<file path="config.mk">
export PLATFORM = ihp-sg13g2
export DESIGN_NAME = scpu_trace_buffer
export DESIGN_NICKNAME = d
export VERILOG_FILES = /design/src/rtl/scpu_trace_buffer.sv
export SDC_FILE = /design/constraint.sdc
export NUM_CORES = 1
export LEC_CHECK = 0
export ABC_AREA = 1
export BUFFER_PORTS_ARGS = -buffer_cell sg13g2_buf_2
export CORE_MARGIN = 24
export CORE_UTILIZATION = 37
export CTS_CLUSTER_SIZE = 6
export DETAILED_ROUTE_END_ITERATION = 6
export MAX_ROUTING_LAYER = Metal4
export PLACE_DENSITY = 0.58
export SYNTH_ARGS = -nofsm -noshare
export SYNTH_HDL_FRONTEND = slang
export SYNTH_SLANG_ARGS = --single-unit
export TNS_END_PERCENT = 30
</file>
<file path="constraint.sdc">
create_clock -name clk -period 2.13 [get_ports clk]
set_input_delay 0.1065 -clock clk [delete_from_list [all_inputs] [get_ports clk]]
set_output_delay 0.1065 -clock clk [all_outputs]
set_load 0.05 [all_outputs]
</file>
<file path="src/rtl/scpu_trace_buffer.sv">
// Trace buffer that snoops SCPU bus activity on committed instructions and
// stores filtered events with a cycle timestamp in a drainable FIFO.
module scpu_trace_buffer #(
  parameter int DEPTH = 16,
  parameter int AW    = 32,
  parameter int DW    = 32,
  parameter int TS_W  = 16,
  localparam int PW   = $clog2(DEPTH),
  localparam int CW   = PW + 1
) (
  input  logic            clk,
  input  logic            rst,
  input  logic            commit,
  input  logic [AW-1:0]   PC_out,
  input  logic [AW-1:0]   Addr_out,
  input  logic [DW-1:0]   Data_out,
  input  logic            MemRW,
  input  logic            CPU_MIO,
  input  logic [1:0]      mode,
  input  logic [AW-1:0]   match_addr,
  input  logic            wrap_en,
  input  logic            arm,
  input  logic            stop,
  input  logic            rd_en,
  output logic            rd_valid,
  output logic [AW-1:0]   rd_pc,
  output logic [AW-1:0]   rd_addr,
  output logic [DW-1:0]   rd_data,
  output logic            rd_memrw,
  output logic [TS_W-1:0] rd_ts,
  output logic [CW-1:0]   count,
  output logic            full,
  output logic            empty,
  output logic            overflow,
  output logic [1:0]      state
);

  typedef struct packed {
    logic [AW-1:0]   pc;
    logic [AW-1:0]   addr;
    logic [DW-1:0]   data;
    logic            memrw;
    logic [TS_W-1:0] ts;
  } entry_t;

  typedef enum logic [1:0] {
    S_IDLE    = 2'b00,
    S_ARMED   = 2'b01,
    S_CAPTURE = 2'b10,
    S_DONE    = 2'b11
  } state_e;

  state_e          state_q;
  logic [PW-1:0]   head_q, tail_q;
  logic [CW-1:0]   count_q, count_nxt;
  logic [TS_W-1:0] ts_q;
  logic            ovf_q;
  entry_t          mem [DEPTH];
  entry_t          wr_e, head_e;

  logic hit, capturing, full_now;
  logic wr_req, do_wr, do_pop, overwrite, drop;

  always_comb begin
    hit = 1'b0;
    case (mode)
      2'b00:   hit = 1'b1;
      2'b01:   hit = CPU_MIO;
      2'b10:   hit = MemRW;
      default: hit = (Addr_out == match_addr);
    endcase
  end

  assign capturing = (state_q == S_ARMED) || (state_q == S_CAPTURE);
  assign full_now  = (count_q == CW'(DEPTH));

  // arm wins over everything else sampled in the same cycle
  assign wr_req    = commit & hit & capturing & ~arm;
  assign do_pop    = rd_en & (count_q != '0) & ~arm;
  // a pop in the same cycle frees a slot, so a full buffer can still accept
  assign do_wr     = wr_req & (~full_now | wrap_en | do_pop);
  assign overwrite = do_wr & full_now & ~do_pop;
  assign drop      = wr_req & ~do_wr;
  assign count_nxt = count_q + CW'(do_wr & ~overwrite) - CW'(do_pop);

  assign wr_e = '{pc: PC_out, addr: Addr_out, data: Data_out, memrw: MemRW, ts: ts_q};

  always_ff @(posedge clk or posedge rst) begin
    if (rst) begin
      state_q <= S_IDLE;
      head_q  <= '0;
      tail_q  <= '0;
      count_q <= '0;
      ts_q    <= '0;
      ovf_q   <= 1'b0;
    end else if (arm) begin
      state_q <= S_ARMED;
      head_q  <= '0;
      tail_q  <= '0;
      count_q <= '0;
      ts_q    <= '0;
      ovf_q   <= 1'b0;
    end else begin
      if (capturing) ts_q <= ts_q + TS_W'(1);
      if (do_wr)     tail_q <= tail_q + PW'(1);
      if (do_pop | overwrite) head_q <= head_q + PW'(1);
      count_q <= count_nxt;
      if (overwrite | drop) ovf_q <= 1'b1;

      if (capturing) begin
        if (stop | drop)
          state_q <= S_DONE;
        else if (do_wr & ~wrap_en & (count_nxt == CW'(DEPTH)))
          state_q <= S_DONE;
        else if (do_wr)
          state_q <= S_CAPTURE;
      end
    end
  end

  always_ff @(posedge clk) begin
    if (do_wr) mem[tail_q] <= wr_e;
  end

  // first-word-fall-through head; zeroed while empty so idle outputs are clean
  assign head_e   = (count_q != '0) ? mem[head_q] : '0;
  assign rd_valid = (count_q != '0);
  assign rd_pc    = head_e.pc;
  assign rd_addr  = head_e.addr;
  assign rd_data  = head_e.data;
  assign rd_memrw = head_e.memrw;
  assign rd_ts    = head_e.ts;
  assign count    = count_q;
  assign full     = full_now;
  assign empty    = (count_q == '0);
  assign overflow = ovf_q;
  assign state    = state_q;

endmodule

</file>
==> results.json, run 1 <==
{
  "dieArea_um2": 512000,
  "hold_viol": 0,
  "drv_fanout": 1,
  "clk_latency_ps": 470,
  "die_h_um": 715.6,
  "fp.dieW_um": 715.6,
  "yosys_register_bits": 1840,
  "dp.cells": 13232,
  "area_growth_pct": 32.90,
  "cts_buffers": 388,
  "worstPathArrival_ps": 2490,
  "grt_max_degree": 17,
  "cts_tree": "done",
  "grt_pass1_vias": 81003,
  "fin_skew_ps": 17.95,
  "tightestPinTransition_ps": 346.4,
  "via_per_inst": 5.730,
  "netlist_instances": 10277,
  "start_util": 0.3736,
  "period_minus_slack_ps": 2166,
  "yosysUniqueCellTypes": 32,
  "slowest_delay_ps": 360,
  "vias": 79069,
  "violations": "max-fanout violations, negative setup slack",
  "nets": 13927,
  "rsz0062_at_grt": "true",
  "clkTransAtPathRegs_ps": 20,
  "antenna_found_initial": 0,
  "grt-ovfl-total": 0,
  "taps": 0,
  "first_pass_iters": 5,
  "critPathRequiredTime_ps": 2450,
  "post-route-period-util": 1.017,
  "fin_ws_ps": -35.88,
  "wire_per_inst_um": 29.24,
  "grtUsageTotal": 0.1343,
  "sw_frac_of_total": 0.2298,
  "synthesis.area_um2": 164900,
  "ys_seq_area_frac": 0.5467,
  "cts_max_path_buffers": 4,
  "pwr-share-clk": 0.357,
  "setup_viol_count_final": 18,
  "drtAntennaViolNets": 0,
  "wl_metal4_um": 10920,
  "pin_count": 263,
  "cts_num_sinks": 1840,
  "metal3_length_um": 188600,
  "pre_cts_ws_ps": -444.9,
  "drive_above_1_share": 0.1438,
  "drc": 0,
  "drt_wl_total_um": 403500,
  "yosys_warnings": 1,
  "maxSlewViolCount": 0,
  "cpLargestDelayFamily": "buffers and inverters",
  "port_buffers": 262,
  "vdd_ir_drop_max_mv": 24.93,
  "p_sw_mw": 25.54,
  "critical_path_class": "in -> reg",
  "cts-root-buf": "buf_16",
  "crit_chain": "dlygate4sd3_1, buf_2, xnor2_1, nand2_1, nor2_1, nand2_1, nor2_2, nand3_1, nand2_2, buf_8, nand2_2, inv_1, nand2_2, buf_2, nor3_2, nand2_2, buf_8, buf_8, buf_16, buf_1, buf_8, o21ai_1",
  "wl_metal2_um": 204000,
  "end_kind": "flop",
  "maxCapViolCount": 0,
  "fp-row-count": 175,
  "hp-class": "in -> reg",
  "avgSynthCellArea_um2": 16.04,
  "clock.fmax_mhz": 461.7,
  "outcome": "finished, violations left",
  "crit_path_max_fanout": 8,
  "htreeDepth": 6,
  "instances_no_fill": 13800,
  "power_frac_seq": 0.447,
  "slowest_stage": "dlygate4sd3_1",
  "cp-start-kind": "input pin",
  "relSlewSlack": 0.8619,
  "combinationalPowerShare": 0.196,
  "nFillCells": 25069,
  "intPower_mw": 85.60,
  "fin_setup_tns_ps": -258.7,
  "dp_hpwl_um": 303000,
  "grt_pass1_wl_um": 597200,
  "cellLeakagePower_nw": 15500,
  "critical_path_buf_inv_count": 10,
  "p_per_area_nw_per_um2": 507.3,
  "core_area_um2": 441400,
  "gp_congestion": 0.6257,
  "antenna-diode-count": 0,
  "initialDrtViolationCount": 3874
}
## per-stage QoR
| step | total power [mW] | util | cell area, um^2 | hold slack, ps |
|---|---|---|---|---|
| after CTS | 109.5 | 0.4844 | 213800 | 3.718 |
| after floorplan | 59.66 | - | 178000 | 215.1 |
| after global routing | 114.8 | 0.4965 | 219100 | 18.54 |
| after global placement | 67.10 | 0.4315 | 190500 | 274.0 |
| final | 111.2 | 0.4965 | 219100 | 174.7 |
| after detailed placement | 67.24 | 0.4315 | 190500 | 277.1 |
## final cells by class
| cell class | instances | area, um^2 | share of cell area |
|---|---|---|---|
| Timing Repair Buffer | 2266 | 33360 | 0.1522 |
| Sequential cell | 1840 | 90140 | 0.4114 |
| Multi-Input combinational cell | 7171 | 62490 | 0.2852 |
| Tie cell | 1808 | 13120 | 0.05988 |
| Inverter | 313 | 1823 | 0.008321 |
| Clock inverter | 1 | 7.258 | 0.00003312 |
| Clock buffer | 401 | 18190 | 0.08300 |
## flip-flops by register name, indices dropped and copies added, names as in the netlist
register  cells
mem        1808
tail_q        4
overflow      1
head_q        4
ts_q         16
state         2
count         5
## cells by family (layout without fill, tap and decap cells)
| logic type | Yosys count | after routing | share of synthesized area |
|---|---|---|---|
| AO/OA/AOI/OAI | 2387 | 2387 | 0.1320 |
| XOR/XNOR | 23 | 23 | 0.002025 |
| buffers and inverters | 1265 | 2981 | 0.07825 |
| flip-flops | 1840 | 1840 | 0.5467 |
| other | 1 | 1808 | 0.00004402 |
| AND/OR/NAND/NOR | 4761 | 4761 | 0.2410 |
## synth_stat cells, drive strengths merged
cell	count	area (um^2)
a21o	2	25.40
a21oi	303	2754
a221oi	18	261.3
a22oi	4	43.39
and2	10	90.72
and3	2	25.40
buf	952	11090
dfrbpq	1840	90140
inv	313	1813
nand2	1889	13740
nand2b	1437	13040
nand3	1313	11910
nand4	4	43.55
nor2	72	544.3
nor2b	7	63.50
nor3	24	239.5
nor4	3	32.66
o21ai	2060	18690
tiehi	1	7.258
xnor2	13	188.7
xor2	10	145.2
## repair_timing
| action | in CTS | in global routing |
|---|---|---|
| setup endpoints to repair | 152 | 1670 |
| pin swaps | 81 | 252 |
| hold endpoints to repair | 734 | 1 |
| hold buffers | 97 | 1 |
| resized for setup | 668 | 513 |
| setup buffers | 5 | 69 |
| gates cloned | 0 | 0 |
## power by group through the flow
stage,Combinational [mW],Clock (mW),Sequential [mW]
6_report,21.8,39.6,49.7
5_1_grt,23.7,41.3,49.8
4_1_cts,20.0,39.8,49.7
3_5_place_dp,17.2,0,50.1
3_3_place_gp,17.1,0,50.0
2_1_floorplan,9.78,0,49.9
## worst register-to-register path, stage by stage (launching register included)
cell and delay [ps]:
dfrbpq_1 210, xor2_1 220, and3_2 260, nand2_2 100, inv_1 60, nand2_2 70
buf_2 90, nor3_2 200, nand2_2 120, buf_8 130, buf_8 90, buf_16 80
buf_1 90, buf_8 90, o21ai_1 90
## worst paths after layout
check	slack (ps)	startpoint	cells after the start	end
min in group asynchronous	420	rst	3	count[1]
max in group asynchronous	1180	rst	5	ts_q[9]
worst min-delay path	170	Addr_out[6]	5	mem[1][55]
worst min register to register	280	mem[5][25]	2	mem[5][25]
worst max-delay path	-40	Addr_out[13]	22	mem[5][75]
worst max register to register	100	state[1]	14	mem[5][75]
## layout by cell type (no fill, tap or decap), types with 6 or more instances in the layout
master         synthesis  final
buf_1                539    753
nor2_2                 6     10
and2_1                10     10
dlygate4sd3_1          0     98
a221oi_1              18     18
buf_2                 66    465
a21oi_2                1    107
dfrbpq_1            1840   1837
buf_16                 0    550
buf_8                170    407
nor3_1                21     21
inv_1                299    297
a21oi_1              302    196
nand2b_1            1437   1436
nor2_1                66     62
tiehi                  1   1808
o21ai_1             2060   2060
nand2_1             1880   1865
buf_4                177    394
inv_4                  8     10
nand3_1             1313   1313
xnor2_1               13     13
xor2_1                10     10
nand2_2                9     24
nor2b_1                7      6
## layer usage
metal | global-route usage | part of all wire
Metal2 | 0.2252 | 0.51
Metal3 | 0.1686 | 0.47
Metal4 | 0.001024 | 0.027
Metal5 | - | 0
Power figures use the tool's default switching activity.
==> inputs of run 2 (changes only) <==
--- a/config.mk
+++ b/config.mk
@@ -13,6 +13,7 @@
 export DETAILED_ROUTE_END_ITERATION = 6
 export MAX_ROUTING_LAYER = Metal4
 export PLACE_DENSITY = 0.58
+export REMOVE_ABC_BUFFERS = 1
 export SYNTH_ARGS = -nofsm -noshare
 export SYNTH_HDL_FRONTEND = slang
 export SYNTH_SLANG_ARGS = --single-unit
==> run 2 against run 1 <==
Against the previous run:
- the run ends with max-fanout violations unresolved
- utilization up 0.19 points
- non-clock buffer count down 41
- wire length up 0.88%
==> results.json, run 2 (synthesized netlist as in run 1, its figures left out) <==
{
  "grt_pass1_wl_um": 600100,
  "outcome": "finished, violations left",
  "r2r_cells": 18,
  "period_minus_slack_ps": 2100,
  "crit_chain": "buf_8, inv_8, buf_16, buf_2, buf_16, buf_16, buf_16, buf_16, o21ai_1, nand3_1, a221oi_1, buf_4",
  "wl_metal4_um": 9468,
  "vias": 78328,
  "slowest_delay_ps": 310,
  "clock.fmax_mhz": 476.1,
  "crit_path_max_fanout": 7,
  "grt_max_degree": 17,
  "cpLargestDelayFamily": "buffers and inverters",
  "worstPathArrival_ps": 1990,
  "cts_max_path_buffers": 4,
  "pre_cts_ws_ps": -795.5,
  "maxCapViolCount": 0,
  "crit_end": "rd_addr[2]",
  "port_buffers": 262,
  "cts_num_sinks": 1840,
  "htreeDepth": 6,
  "fin_setup_tns_ps": 0,
  "initialDrtViolationCount": 3772,
  "taps": 0,
  "vdd_ir_drop_max_mv": 16.99,
  "cellLeakagePower_nw": 15460,
  "regArea_um2": 90150,
  "tightestPinTransition_ps": 523.3,
  "gp_congestion": 0.6134,
  "cp_num_cells": 12,
  "critPathLaunch": "head_q[2]",
  "metal3_length_um": 187400,
  "core_area_um2": 441400,
  "drt_wl_total_um": 407000,
  "maxSlewViolCount": 0,
  "setup_viol_count_final": 0,
  "placed_area_um2": 189500,
  "critPathRequiredTime_ps": 2020,
  "routed.top_layer": "Metal4",
  "hp-class": "in -> reg",
  "cts-root-buf": "buf_16",
  "drv_fanout": 1,
  "critical_path_class": "reg -> out",
  "nFillCells": 24998,
  "relSlewSlack": 0.7913,
  "reg2reg_slack_ps": 120,
  "p_per_area_nw_per_um2": 507.4,
  "wire_per_inst_um": 29.58,
  "rsz0062_at_grt": "true",
  "grt-ovfl-total": 0,
  "area_growth_pct": 33.40,
  "grt_pass1_vias": 80525,
  "largest_reg_flops": 1808,
  "fp.dieW_um": 715.6,
  "dp_hpwl_um": 305200,
  "grtUsageTotal": 0.1356,
  "slowest_stage": "a221oi_1",
  "cts_tree": "done",
  "post-route-period-util": 0.9861,
  "drtAntennaViolNets": 0,
  "regMostFlops": "mem",
  "drive_above_1_share": 0.1485,
  "clkTransAtPathRegs_ps": 20,
  "start_util": 0.3736,
  "cpMostUsedCell": "buf_16",
  "first_pass_iters": 5,
  "layout_common_cells": "o21ai_1 (2060), nand2_1 (1869), dfrbpq_1 (1835)",
  "multiInputGateArea_um2": 62510,
  "cts_buffers": 388,
  "stdcell_area_um2": 220000,
  "fin_skew_ps": 19.45,
  "critical_path_buf_inv_count": 9,
  "pin_count": 263,
  "timing.rr.start": "count[3]",
  "die_h_um": 715.6,
  "clk_latency_ps": 470,
  "dieArea_um2": 512000,
  "drc": 0,
  "wl_metal2_um": 210200,
  "via_per_inst": 5.691,
  "antenna_found_initial": 3,
  "violations": "max-fanout violations",
  "fin_ws_ps": 29.51,
  "fp-row-count": 175,
  "reg2reg_to": "mem[5][75]",
  "nets": 13886,
  "hold_viol": 0,
  "final_common_cell": "o21ai_1",
  "cp-start-kind": "flop",
  "end_kind": "output port"
}
run 2: changes by cell type in the layout (fill, tap and decap cells not counted), moves of 4 or more:
cell,before,now
nand2_1,1865,1869
nand2_2,24,20
a21oi_2,107,114
buf_4,394,449
antennanp,0,4
a21oi_1,196,189
buf_1,753,664
buf_8,407,454
buf_2,465,413
run 2: layout make-up:
class                   count  area share
inverters                 313    0.008364
diodes                      4  0.00009899
tie cells                1808     0.05966
clock buffers             401     0.08269
repair buffers           2225      0.1551
clock inverters             1  0.00003300
flip-flops and latches   1840      0.4098
multi-input cells        7171      0.2842
run 2: repair_timing:
| item | 4_1_cts | 5_1_grt |
|---|---|---|
| endpoints found under the setup margin | 1279 | 1135 |
| hold endpoints to repair | 746 | 0 |
| pin swaps | 146 | 326 |
| resized for setup | 889 | 551 |
| hold buffers | 96 | 0 |
| setup buffers | 21 | 81 |
run 2: per-layer routing:
layer,vias to the layer above,track usage
Metal3,1407,0.1682
Metal4,0,0.001445
Metal2,36119,0.2295
Metal1,40802,-
Metal5,-,-
run 2: tightest hold or removal path: stages:
cell	delay [ps]
buf_2	60
and3_2	130
nand2_2	50
inv_1	50
buf_1	120
a21oi_1	80
nor2_1	30
run 2: worst min-delay path by stage:
| stage | start | to | cells past startpoint |
|---|---|---|---|
| finish | commit | overflow | 7 |
| detailed placement | overflow | overflow | 2 |
| CTS | PC_out[27] | mem[11][108] | 4 |
| global route | Addr_out[6] | mem[13][55] | 5 |
| floorplan | arm | count[2] | 1 |
| global placement | mem[14][61] | mem[14][61] | 2 |
run 2: per-stage QoR:
step | instances | util | hold slack, ps | power, mW
after CTS | 13685 | 0.4854 | 11.55 | 109.8
after global routing | 13760 | 0.4983 | 5.627 | 115.2
final | 13763 | 0.4984 | 181.1 | 111.6
after floorplan | 11132 | - | 159.2 | 62.73
after detailed placement | 13166 | 0.4293 | 275.8 | 67.13
after global placement | 13166 | 0.4293 | 273.3 | 66.96
run 2: power breakdown:
part | switching, mW | internal [mW]
Sequential | 0.585 | 49.1
Combinational | 12.7 | 9.53
Clock | 12.3 | 27.3
==> inputs of run 3 (changes only) <==
--- a/config.mk
+++ b/config.mk
@@ -13,7 +13,7 @@
 export DETAILED_ROUTE_END_ITERATION = 6
 export MAX_ROUTING_LAYER = Metal4
 export PLACE_DENSITY = 0.58
-export REMOVE_ABC_BUFFERS = 1
+export RECOVER_POWER = 25
 export SYNTH_ARGS = -nofsm -noshare
 export SYNTH_HDL_FRONTEND = slang
 export SYNTH_SLANG_ARGS = --single-unit
==> run 3 against run 2 <==
Against the previous run:
- the flow finishes with violations (max-fanout violations, negative setup slack)
- non-clock buffer count grew 41
- global-route usage shrank 0.13 points
- sequential power is essentially flat
- die area is the same
==> results.json, run 3 (synthesized netlist as in run 1, its figures left out) <==
{
  "outcome": "finished, violations left",
  "violations": "max-fanout violations, negative setup slack",
  "utilization": 0.4962,
  "worstPathArrival_ps": 2680,
  "antenna-diode-count": 0,
  "via_per_inst": 5.725,
  "relSlewSlack": 0.8630,
  "drtAntennaViolNets": 0,
  "dp_hpwl_um": 303000,
  "gp_congestion": 0.6257,
  "maxCapViolCount": 0,
  "cp-start-kind": "input pin",
  "wire_per_inst_um": 29.25,
  "dp.cells": 13232,
  "stdcell_area_um2": 219000,
  "cts-root-buf": "buf_16",
  "grt_max_degree": 17,
  "area_growth_pct": 32.81,
  "final_common_cell": "o21ai_1",
  "grt-ovfl-total": 0,
  "timing.rr.start": "state[1]",
  "sw_frac_of_total": 0.2298,
  "crit_end": "mem[5][75]",
  "clkTransAtPathRegs_ps": 20,
  "taps": 0,
  "fp-row-count": 175,
  "core_area_um2": 441400,
  "nFillCells": 25086,
  "start_util": 0.3736,
  "clk_latency_ps": 470,
  "clock.fmax_mhz": 424.8,
  "die_h_um": 715.6,
  "power_frac_seq": 0.447,
  "fin_ws_ps": -223.8,
  "end_kind": "flop",
  "p_per_area_nw_per_um2": 507.5,
  "cts_num_sinks": 1840,
  "grt_pass1_wl_um": 597200,
  "regMostFlops": "mem",
  "post-route-period-util": 1.105,
  "largest_reg_flops": 1808,
  "reg2reg_to": "mem[5][75]",
  "hold_ws_ps": 174.6,
  "rsz0062_at_grt": "true",
  "drt_wl_total_um": 403600,
  "first_pass_iters": 5,
  "port_buffers": 262,
  "placed_area_um2": 190500,
  "cts_max_path_buffers": 4,
  "hold_viol": 0,
  "nets": 13927,
  "critical_path_class": "in -> reg",
  "dieArea_um2": 512000,
  "initialDrtViolationCount": 3862,
  "hp-class": "in -> reg",
  "cts_buffers": 388,
  "instances_no_fill": 13800,
  "fin_setup_tns_ps": -157910,
  "pre_cts_ws_ps": -444.9,
  "antenna_found_initial": 0,
  "critPathLaunch": "Addr_out[13]",
  "cellLeakagePower_nw": 15500,
  "vias": 79006,
  "drc": 0,
  "total_power_mw": 111.1,
  "layout_common_cells": "o21ai_1 (2060), nand2_1 (1871), dfrbpq_1 (1837)",
  "pwr-share-clk": 0.357,
  "period_minus_slack_ps": 2354,
  "grt_pass1_vias": 81003,
  "intPower_mw": 85.59,
  "crit_path_max_fanout": 8,
  "drv_fanout": 1,
  "fp.dieW_um": 715.6,
  "vdd_ir_drop_max_mv": 24.87,
  "cts_tree": "done",
  "pin_count": 263,
  "setup_viol_count_final": 1706,
  "maxSlewViolCount": 0,
  "grtUsageTotal": 0.1343,
  "htreeDepth": 6,
  "critPathRequiredTime_ps": 2450,
  "fin_skew_ps": 17.91,
  "r2r_cells": 14,
  "p_sw_mw": 25.54,
  "combinationalPowerShare": 0.196,
  "tightestPinTransition_ps": 343.5,
  "reg2reg_slack_ps": 70,
  "drive_above_1_share": 0.1424
}
-- run 3: cell count changes in the layout (fill, tap and decap cells not counted), moves of 3 or more --
cell,before,now
buf_4,449,384
buf_1,664,764
antennanp,4,0
buf_8,454,408
buf_2,413,465
a21oi_1,189,196
a21oi_2,114,107
inv_1,294,297
-- run 3: cell type report --
class	instances	area, um^2	share of cell area
clock buffers	401	18190	0.08306
inverters	313	1823	0.008327
repair buffers	2266	33230	0.1517
clock inverters	1	7.258	0.00003314
tie cells	1808	13120	0.05992
multi-input cells	7171	62460	0.2852
flip-flops and latches	1840	90140	0.4117
-- run 3: power groups by stage --
| stage | sequential, mW | clock, mW | combinational, mW |
|---|---|---|---|
| CTS | 49.7 | 39.8 | 20.0 |
| detailed placement | 50.1 | 0 | 17.2 |
| global placement | 50.0 | 0 | 17.1 |
| global route | 49.8 | 41.3 | 23.7 |
| finish | 49.7 | 39.6 | 21.8 |
| floorplan | 49.9 | 0 | 9.78 |
-- run 3: worst max-delay path, stage by stage --
cell	delay, ps
dlygate4sd3_1	360
buf_2	90
xnor2_1	100
nand2_1	70
nor2_1	70
nand2_1	80
nor2_2	70
nand3_1	100
nand2_1	210
buf_1	190
nand2_2	90
inv_1	60
nand2_1	90
buf_2	110
nor3_2	200
nand2_2	120
buf_8	130
buf_8	90
buf_16	80
buf_1	90
buf_8	90
o21ai_1	90
-- run 3: how the worst min path moves through the flow --
stage	from	to	slack, ps	cells past startpoint
after global routing	Data_out[17]	mem[14][34]	20	4
final	Addr_out[6]	mem[1][55]	170	5
after floorplan	Addr_out[25]	mem[11][74]	220	2
after CTS	rd_en	overflow	4	6
after detailed placement	mem[3][47]	mem[3][47]	280	2
after global placement	mem[14][50]	mem[14][50]	270	2
-- run 3: repair_timing --
item,in CTS,in global routing
setup buffers,5,69
resized for setup,668,513
hold buffers,97,1
endpoints found under the setup margin,152,1670
pin swaps,81,252
cloned,0,0
endpoints found under the hold margin,734,1
-- run 3: per-layer routing --
layer   routed length, um  part of all wire  global-route usage
Metal2             204100              0.51              0.2252
Metal3             188800              0.47              0.1686
Metal4              10690             0.026            0.001024
Metal5                  0                 0                   -
